===== src/rtl/reg_step_sequencer_pkg.sv =====
// Shared constants for reg_step_sequencer: downstream register control codes,
// command op encodings and FSM state encodings.
`ifndef REG_CTRL_WIDTH
`define REG_CTRL_WIDTH 3
`endif

package reg_step_sequencer_pkg;

  localparam int REG_CTRL_W = `REG_CTRL_WIDTH;

  // NOP is the idle code; it must stay distinct from every active code.
  localparam logic [REG_CTRL_W-1:0] REG_CTRL_NOP = REG_CTRL_W'(0);
  localparam logic [REG_CTRL_W-1:0] REG_CTRL_LD  = REG_CTRL_W'(1);
  localparam logic [REG_CTRL_W-1:0] REG_CTRL_INC = REG_CTRL_W'(2);
  localparam logic [REG_CTRL_W-1:0] REG_CTRL_DEC = REG_CTRL_W'(3);
  localparam logic [REG_CTRL_W-1:0] REG_CTRL_CLR = REG_CTRL_W'(4);

  typedef enum logic [1:0] {
    OP_LOAD  = 2'b00,
    OP_ADD   = 2'b01,
    OP_SUB   = 2'b10,
    OP_CLEAR = 2'b11
  } op_e;

  typedef enum logic [1:0] {
    ST_IDLE = 2'd0,
    ST_STEP = 2'd1,
    ST_DONE = 2'd2
  } state_e;

endpackage


===== src/rtl/reg_step_sequencer_step_counter.sv =====
// Remaining-step down-counter: load, decrement, zero flag.
module step_counter #(
  parameter int CNT_WIDTH = 4
) (
  input  logic                 clk,
  input  logic                 sync_reset,
  input  logic                 load,
  input  logic [CNT_WIDTH-1:0] load_val,
  input  logic                 dec,
  output logic                 zero
);

  logic [CNT_WIDTH-1:0] cnt_d, cnt_q;

  always_comb begin
    cnt_d = cnt_q;
    if (load) begin
      cnt_d = load_val;
    end else if (dec && (cnt_q != '0)) begin
      cnt_d = cnt_q - CNT_WIDTH'(1);
    end
  end

  always_ff @(posedge clk) begin
    if (sync_reset) begin
      cnt_q <= '0;
    end else begin
      cnt_q <= cnt_d;
    end
  end

  assign zero = (cnt_q == '0);

endmodule


===== src/rtl/reg_step_sequencer.sv =====
// Sequences LOAD/ADD/SUB/CLEAR commands into per-cycle register control codes
// and keeps a shadow copy. Optional saturation: define REG_STEP_SAT_EN.
`ifndef REG_CTRL_WIDTH
`define REG_CTRL_WIDTH 3
`endif

module reg_step_sequencer
  import reg_step_sequencer_pkg::*;
#(
  parameter int WIDTH     = 8,
  parameter int CNT_WIDTH = 4
) (
  input  logic                       clk,
  input  logic                       sync_reset,
  // cmd handshake: a command transfers on a rising edge where cmd_valid and
  // cmd_ready are both 1; cmd_ready is high only in IDLE.
  input  logic                       cmd_valid,
  output logic                       cmd_ready,
  input  logic [1:0]                 cmd_op,
  input  logic [WIDTH-1:0]           cmd_data,
  input  logic [CNT_WIDTH-1:0]       cmd_count,
  output logic [`REG_CTRL_WIDTH-1:0] reg_ctrl,
  output logic [WIDTH-1:0]           reg_data,
  output logic [WIDTH-1:0]           shadow,
  output logic                       done,
  output logic                       sat,
  output state_e                     state_dbg
);

  state_e                  state_d, state_q;
  logic [REG_CTRL_W-1:0]   reg_ctrl_d, reg_ctrl_q;
  logic [WIDTH-1:0]        reg_data_d, reg_data_q;
  logic [WIDTH-1:0]        shadow_d, shadow_q;
  logic                    done_d, done_q;
  logic                    sat_d, sat_q;
  logic                    cnt_load, cnt_dec, cnt_zero;
  logic [CNT_WIDTH-1:0]    cnt_load_val;
  logic                    add_sat, sub_sat;

  step_counter #(.CNT_WIDTH(CNT_WIDTH)) u_step_counter (
    .clk        (clk),
    .sync_reset (sync_reset),
    .load       (cnt_load),
    .load_val   (cnt_load_val),
    .dec        (cnt_dec),
    .zero       (cnt_zero)
  );

  // Shadow follows the code currently on reg_ctrl, exactly as the downstream register does.
  always_comb begin
    shadow_d = shadow_q;
    case (reg_ctrl_q)
      REG_CTRL_LD:  shadow_d = reg_data_q;
      REG_CTRL_INC: shadow_d = shadow_q + WIDTH'(1);
      REG_CTRL_DEC: shadow_d = shadow_q - WIDTH'(1);
      REG_CTRL_CLR: shadow_d = '0;
      default:      shadow_d = shadow_q;
    endcase
  end

`ifdef REG_STEP_SAT_EN
  // Decide on the value the register will hold once the current code lands.
  assign add_sat = (shadow_d == '1);
  assign sub_sat = (shadow_d == '0);
`else
  assign add_sat = 1'b0;
  assign sub_sat = 1'b0;
`endif

  always_comb begin
    state_d      = state_q;
    reg_ctrl_d   = REG_CTRL_NOP;
    reg_data_d   = '0;
    done_d       = 1'b0;
    sat_d        = 1'b0;
    cnt_load     = 1'b0;
    cnt_load_val = '0;
    cnt_dec      = 1'b0;
    case (state_q)
      ST_IDLE: begin
        if (cmd_valid) begin
          case (op_e'(cmd_op))
            OP_LOAD: begin
              reg_ctrl_d = REG_CTRL_LD;
              reg_data_d = cmd_data;
              cnt_load   = 1'b1;
              state_d    = ST_STEP;
            end
            OP_CLEAR: begin
              reg_ctrl_d = REG_CTRL_CLR;
              cnt_load   = 1'b1;
              state_d    = ST_STEP;
            end
            default: begin
              if (cmd_count == '0) begin
                done_d  = 1'b1;
                state_d = ST_DONE;
              end else if ((cmd_op == OP_ADD) ? add_sat : sub_sat) begin
                done_d  = 1'b1;
                sat_d   = 1'b1;
                state_d = ST_DONE;
              end else begin
                reg_ctrl_d   = (cmd_op == OP_ADD) ? REG_CTRL_INC : REG_CTRL_DEC;
                cnt_load     = 1'b1;
                cnt_load_val = cmd_count - CNT_WIDTH'(1);
                state_d      = ST_STEP;
              end
            end
          endcase
        end
      end
      ST_STEP: begin
        if (cnt_zero) begin
          done_d  = 1'b1;
          state_d = ST_DONE;
        end else if (((reg_ctrl_q == REG_CTRL_INC) && add_sat) ||
                     ((reg_ctrl_q == REG_CTRL_DEC) && sub_sat)) begin
          done_d  = 1'b1;
          sat_d   = 1'b1;
          state_d = ST_DONE;
        end else begin
          reg_ctrl_d = reg_ctrl_q;
          cnt_dec    = 1'b1;
        end
      end
      ST_DONE: state_d = ST_IDLE;
      default: state_d = ST_IDLE;
    endcase
  end

  always_ff @(posedge clk) begin
    if (sync_reset) begin
      state_q    <= ST_IDLE;
      reg_ctrl_q <= REG_CTRL_NOP;
      reg_data_q <= '0;
      shadow_q   <= '0;
      done_q     <= 1'b0;
      sat_q      <= 1'b0;
    end else begin
      state_q    <= state_d;
      reg_ctrl_q <= reg_ctrl_d;
      reg_data_q <= reg_data_d;
      shadow_q   <= shadow_d;
      done_q     <= done_d;
      sat_q      <= sat_d;
    end
  end

  assign cmd_ready = (state_q == ST_IDLE);
  assign reg_ctrl  = reg_ctrl_q;
  assign reg_data  = reg_data_q;
  assign shadow    = shadow_q;
  assign done      = done_q;
  assign sat       = sat_q;
  assign state_dbg = state_q;

endmodule


===== config.mk =====
export PLATFORM = asap7
export DESIGN_NAME = reg_step_sequencer
export DESIGN_NICKNAME = d
export VERILOG_FILES = /design/src/rtl/reg_step_sequencer_pkg.sv /design/src/rtl/reg_step_sequencer_step_counter.sv /design/src/rtl/reg_step_sequencer.sv
export SDC_FILE = /design/constraint.sdc
export NUM_CORES = 1
export LEC_CHECK = 0
export ABC_AREA = 1
export BUFFER_PORTS_ARGS = -buffer_cell BUFx4_ASAP7_75t_R
export CORE_ASPECT_RATIO = 0.9
export CORE_MARGIN = 1
export CORE_UTILIZATION = 56
export CORNER = BC
export CTS_CLUSTER_SIZE = 28
export DETAILED_ROUTE_END_ITERATION = 8
export GPL_ROUTABILITY_DRIVEN = 0
export PLACE_DENSITY = 0.82
export SYNTH_ARGS = -nofsm -noshare
export SYNTH_HDL_FRONTEND = slang
export SYNTH_SLANG_ARGS = --single-unit

===== constraint.sdc =====
# times in ps, capacitances in fF
create_clock -name clk -period 250 [get_ports clk]
set_clock_uncertainty 5 [all_clocks]
set_input_delay 50 -clock clk [delete_from_list [all_inputs] [get_ports clk]]
set_output_delay 50 -clock clk [all_outputs]
set_load 5 [all_outputs]

==> impl_metrics.py, run 1 <==
metrics = {
    "outcome": {
        "status": "completed",
    },
    "clock_network": {
        "cts.sinks": 26,
        "hold_buffers": 0,
        "clk_pin_slew_ps": 32,
        "clkLatencyLatePin_ps": 37,
        "cts_buffers": 3,
        "root_buffer": "BUFx2",
        "cts_setup_buffers": 0,
        "htree_levels": 1,
        "max-clock-path-buffers": 2,
        "ctsResizeCount": 0,
        "cts_tree": "done",
    },
    "floorplanning": {
        "initial_core_util": 0.591,
        "coreArea_um2": 44.3,
        "die_h_um": 8.48,
        "die_x_um": 9.20,
        "io_pins": 41,
        "rows": 23,
        "dieArea_um2": 78.1,
    },
    "flow_run": {
        "maxCapViolCount": 0,
    },
    "logic_synthesis": {
        "synth_area_per_cell_um2": 0.119,
        "yosysWarnings": 1,
        "synth_cell_type_count": 35,
        "synthesis.area_um2": 26.2,
        "synth_cells": 219,
        "synth.largest_area_cell": "DFFHQNx1",
        "syn_nets": 237,
        "ys_ff_latch": 26,
        "synth_top_area_share": 0.290,
        "synth_seq_area_share": 0.290,
        "yosys-top-cells-area": "DFFHQNx1 (29%), INVx1 (7.0%), NOR2x1 (7.0%)",
    },
    "pwr": {
        "p_total_mw": 0.462,
        "ir_drop_mv": 5.29,
        "power_leakage_nw": 19.7,
        "p_per_area_mw_per_mm2": 14800,
    },
    "cells_and_area": {
        "layout-drive-gt1-share": 0.349,
        "final_common_cell": "INVx1",
        "final_area_um2": 31.3,
        "layout_common_cells": "INVx1 (42), BUFx4 (39), DFFHQNx1 (26), NOR2x1 (21), NAND2x1 (17)",
        "finalNetCount": 277,
        "syn2layout_area_growth_pct": 19.6,
        "antenna_cells": 0,
    },
    "place": {
        "place_ws_ps": 23.9,
        "portBuffers": 39,
        "placed_area_um2": 30.9,
        "place_hpwl_um": 369,
    },
    "worst_setup_path": {
        "start_kind": "register",
        "cp.required_ps": 273,
        "crit_type": "register to register",
        "end_kind": "register",
        "timing.critical_path.arrival_ps": 252,
        "worstPathMaxFanout": 5,
    },
    "sta": {
        "fin_crit_ps": 228,
        "finalWorstSetupSlack_ps": 21.7,
        "grt_setup_unrepaired": "false",
        "worst_pin_slew_ps": 65.5,
        "hold_viol": 0,
        "setup_viol": 0,
        "slew_headroom": 0.795,
        "setup_tns_ps": 0,
        "hold_slack_ps": 22.3,
        "drv_slew": 0,
        "fmax_ghz": 4.38,
        "min_period_over_period": 0.913,
    },
    "grt": {
        "grt_use_total": 0.0721,
        "gr-usage-m3": 0.123,
        "grt_overflow_total": 0,
        "m2_usage": 0.172,
        "grt_use_m4": 0.0304,
        "grt_first_pass_wirelength_um": 729,
        "grt_max_degree": 15,
        "top_usage_layer": "M2",
        "grt_pass1_vias": 1710,
    },
    "route": {
        "routedWlPerCell_um": 1.41,
        "drc_errors": 0,
        "routed_wirelength_um": 428,
        "drt-initial-drc-count": 26,
        "vias_per_cell": 6.07,
        "vias": 1845,
        "first_pass_iters": 2,
        "drtAntennaViolNets": 0,
    },
    "worst_hold_path": {
        "hp-class": "input pin to register",
    },
}
[per-stage QoR]
| stage | instances | util |
|---|---|---|
| 2_1_floorplan | 219 | - |
| 3_3_place_gp | 300 | 0.699 |
| 3_5_place_dp | 300 | 0.699 |
| 4_1_cts | 304 | 0.707 |
| 5_1_grt | 304 | 0.707 |
| 6_report | 304 | 0.707 |
[critical path, stage by stage, from the launching register on]
cell and delay [ps]:
DFFHQNx1 62, INVx11 12, NOR2x2 11, NAND2x2 16
FAx1 21, NAND3x1 22, NOR2x1 15, NAND2x1 17
NAND2x1 9, AOI21x1 10, NAND2x1 8, AOI21x1 9
[cells in the mapped netlist]
cell type	count
AND2x2	8
AND3x1	7
AO21x1	16
AO32x1	3
AOI211x1	1
AOI21x1	12
AOI221x1	1
AOI22x1	1
BUFx12f	1
BUFx2	3
BUFx3	1
BUFx6f	1
DFFHQNx1	26
FAx1	1
INVx1	42
INVx11	1
INVx3	2
INVx4	1
NAND2x1	17
NAND2x2	2
NAND3x1	8
NOR2x1	21
NOR2x2	1
NOR3x1	1
NOR3x2	1
OA211x2	3
OA21x2	16
OA22x2	1
OAI21x1	5
OR3x1	1
OR4x1	1
TIELOx1	1
XNOR2x2	1
XOR2x1	3
XOR2x2	8
[final cells by class]
cell class	instances	area, um^2
Sequential cell	26	7.58
Tie cell	1	0.0437
Fill cell	249	13.0
Inverter	46	2.26
Timing Repair Buffer	41	4.16
Multi-Input combinational cell	140	15.6
Clock buffer	4	0.335
Tap cell	46	1.34
[state kept, by name, indices dropped and copies added, names as in the netlist]
signal                cells
done                      1
reg_ctrl                  3
reg_data                  8
shadow                    8
state_dbg                 2
u_step_counter.cnt_q      4
[final timing paths]
kind / slack [ps] / start / cells past startpoint / endpoint
worst min register to register: 41 / u_step_counter.cnt_q[3]$_SDFFE_PP0P_ / 1 / u_step_counter.cnt_q[3]$_SDFFE_PP0P_
worst max register to register: 22 / reg_ctrl[2]$_SDFFE_PP0P_ / 11 / shadow[6]$_SDFFE_PP0P_
worst min-delay path: 22 / cmd_data[0] / 3 / reg_data[0]$_SDFF_PP0_
worst max-delay path: 22 / reg_ctrl[2]$_SDFFE_PP0P_ / 11 / shadow[6]$_SDFFE_PP0P_
[cells by family (layout without fill, tap and decap cells)]
| group | after synthesis | in the layout | synth area share |
|---|---|---|---|
| xor gates and xnor gates | 12 | 12 | 0.0753 |
| other | 1 | 1 | 0.00167 |
| and+or+nand+nor | 68 | 68 | 0.268 |
| DFF | 26 | 26 | 0.290 |
| buffers and inverters | 52 | 91 | 0.114 |
| adders and majority gates | 1 | 1 | 0.00780 |
| AOI/OAI and AO/OA | 59 | 59 | 0.244 |
[per-layer routing]
layer / up-vias / wire (um)
M4: 22 / 52
M1: 766 / -
M5: 0 / 21
M7: - / 0
M6: 0 / 0
M3: 105 / 169
M2: 952 / 185
[report_power, final]
part | leakage (nW) | switching (mW) | internal, mW
registers | 4.24 | 0.0209 | 0.180
clock network | 0.217 | 0.0471 | 0.0261
logic | 15.3 | 0.0979 | 0.0896
total | 19.7 | 0.166 | 0.296
(Power assumes the default switching activity.)
==> inputs of run 2 (changes only) <==
Settings changed: BUFFER_PORTS_ARGS -buffer_cell BUFx4_ASAP7_75t_R to -buffer_cell BUFx2_ASAP7_75t_R, CORE_ASPECT_RATIO 0.9 to 1.1.
==> run 2 against run 1 <==
Combinational power is 6% lower. Hold slack worse by 5.0 ps. Power is 2.2% lower. Routed wire length increased by 3.3%. Setup slack improved by 0.64 ps. Die area about the same. Fmax grew 0.28%. Flip-flop and latch count stayed put.
==> impl_metrics.py, run 2 (same netlist as run 1, synthesis figures left out) <==
metrics = {
    "sta": {
        "fmax_ghz": 4.39,
        "hold_viol": 0,
        "setup_viol": 0,
        "fin_crit_ps": 228,
        "slew_headroom": 0.803,
        "worst_pin_slew_ps": 63.0,
        "setup_tns_ps": 0,
        "drv_slew": 0,
        "min_period_over_period": 0.911,
        "grt_setup_unrepaired": "false",
    },
    "pwr": {
        "p_clk_frac": 0.164,
        "intPower_mw": 0.286,
        "p_switching_mw": 0.166,
        "p_per_area_mw_per_mm2": 14900,
        "pwr-share-comb": 0.390,
        "power_switching_share": 0.368,
        "ir_drop_mv": 3.43,
        "p_total_mw": 0.452,
        "p_seq_frac": 0.446,
        "power_leakage_nw": 18.4,
    },
    "clock_network": {
        "ctsResizeCount": 0,
        "root_buffer": "BUFx2",
        "hold_buffers": 0,
        "clkLatencyLatePin_ps": 38,
        "cts_setup_buffers": 0,
        "cts.sinks": 26,
        "max-clock-path-buffers": 2,
        "cts_buffers": 3,
        "clk_pin_slew_ps": 33,
        "htree_levels": 1,
        "cts_tree": "done",
    },
    "worst_setup_path": {
        "critPathSlowestCell": "DFFHQNx1",
        "critPathCapture": "shadow[6]$_SDFFE_PP0P_",
        "crit_type": "register to register",
        "cp.required_ps": 274,
        "r2r_slack_ps": 22,
        "timing.critical_path.arrival_ps": 251,
        "r2r_end": "shadow[6]$_SDFFE_PP0P_",
        "critPathMaxStageDelay_ps": 62,
        "end_kind": "register",
        "cp_cell_sequence": "INVx11 > NOR2x2 > NAND2x2 > FAx1 > NAND3x1 > NOR2x1 > NAND2x1 > NAND2x1 > AOI21x1 > NAND2x1 > AOI21x1",
        "r2r_start": "reg_ctrl[2]$_SDFFE_PP0P_",
        "crit_path_frequent_cell": "NAND2x1",
        "reg2regPathDepth": 11,
        "cp.depth": 11,
        "worstPathMaxFanout": 5,
        "startpoint": "reg_ctrl[2]$_SDFFE_PP0P_",
        "cpLargestDelayFamily": "simple AND/OR/NAND/NOR gates",
        "start_kind": "register",
        "cp_num_buf_inv": 1,
    },
    "cells_and_area": {
        "fin_cells": 310,
        "final_area_um2": 30.3,
        "layout_common_cells": "INVx1 (42), BUFx2 (42), DFFHQNx1 (26), NOR2x1 (21), NAND2x1 (17)",
        "finalNetCount": 277,
        "seq_area_um2": 7.58,
        "multiInputGateArea_um2": 15.6,
        "syn2layout_area_growth_pct": 15.9,
        "antenna_cells": 0,
        "layout-drive-gt1-share": 0.349,
        "fillers": 263,
    },
    "place": {
        "place_inst": 306,
        "placed_area_um2": 30.0,
        "place_hpwl_um": 382,
        "portBuffers": 39,
    },
    "route": {
        "drtAntennaViolNets": 0,
        "routed_wirelength_um": 442,
        "drt-initial-drc-count": 37,
        "vias": 1815,
        "drc_errors": 0,
        "routedWlPerCell_um": 1.43,
        "vias_per_cell": 5.85,
        "first_pass_iters": 3,
    },
    "outcome": {
        "status": "completed",
    },
    "grt": {
        "grt_use_total": 0.0751,
        "grt_pass1_vias": 1819,
        "grt_overflow_total": 0,
        "grt_first_pass_wirelength_um": 748,
        "grt_max_degree": 15,
    },
    "flow_run": {
        "maxCapViolCount": 0,
    },
    "floorplanning": {
        "rows": 26,
        "initial_core_util": 0.575,
        "dieArea_um2": 78.1,
        "io_pins": 41,
        "coreArea_um2": 45.5,
        "die_h_um": 9.17,
        "die_x_um": 8.52,
    },
    "worst_hold_path": {
        "hp-class": "input pin to register",
    },
}
-- run 2: changes by cell type in the layout (fill, tap and decap cells not counted) --
cell / previous run / this run
BUFx2: 3 / 42
BUFx4: 39 / 0
-- run 2: worst min-delay path by stage --
stage | start | to | depth (start not counted)
finish | cmd_data[5] | reg_data[5]$_SDFF_PP0_ | 3
global route | cmd_data[0] | reg_data[0]$_SDFF_PP0_ | 3
CTS | cmd_data[5] | reg_data[5]$_SDFF_PP0_ | 3
detailed placement | u_step_counter.cnt_q[3]$_SDFFE_PP0P_ | u_step_counter.cnt_q[3]$_SDFFE_PP0P_ | 1
global placement | u_step_counter.cnt_q[3]$_SDFFE_PP0P_ | u_step_counter.cnt_q[3]$_SDFFE_PP0P_ | 1
floorplan | u_step_counter.cnt_q[3]$_SDFFE_PP0P_ | u_step_counter.cnt_q[3]$_SDFFE_PP0P_ | 1
-- run 2: power by group through the flow --
stage / registers [mW] / logic [mW] / clock network (mW)
finish: 0.202 / 0.176 / 0.0739
detailed placement: 0.208 / 0.176 / 0
CTS: 0.202 / 0.177 / 0.0746
global placement: 0.207 / 0.176 / 0
floorplan: 0.205 / 0.151 / 0
global route: 0.203 / 0.184 / 0.0781
-- run 2: worst reg2reg max path, stage by stage (launching register included) --
cell	delay, ps
DFFHQNx1	62
INVx11	13
NOR2x2	11
NAND2x2	16
FAx1	22
NAND3x1	22
NOR2x1	15
NAND2x1	16
NAND2x1	9
AOI21x1	10
NAND2x1	8
AOI21x1	9
-- run 2: cell type report --
cell class                 count  area share
inverter                      46      0.0746
sequential                    26       0.250
tie                            1     0.00144
clock buffer                   4      0.0111
multi-input combinational    140       0.513
tap                           52      0.0500
timing repair buffer          41      0.0996
-- run 2: through the flow --
step,hold WS (ps),util,worst slack (ps)
floorplan,37.7,-,22.2
detailed placement,39.1,0.659,24.2
global placement,39.1,0.659,27.0
global route,16.5,0.666,13.4
finish,17.3,0.666,22.3
CTS,16.9,0.666,22.7
-- run 2: layer usage --
| metal | track usage | vias to the layer above | wire length, um |
|---|---|---|---|
| M7 | 0 | - | 0 |
| M4 | 0.0211 | 28 | 32 |
| M6 | 0 | 0 | 0 |
| M1 | - | 765 | - |
| M5 | 0.0287 | 0 | 19 |
| M2 | 0.141 | 940 | 152 |
| M3 | 0.169 | 82 | 237 |
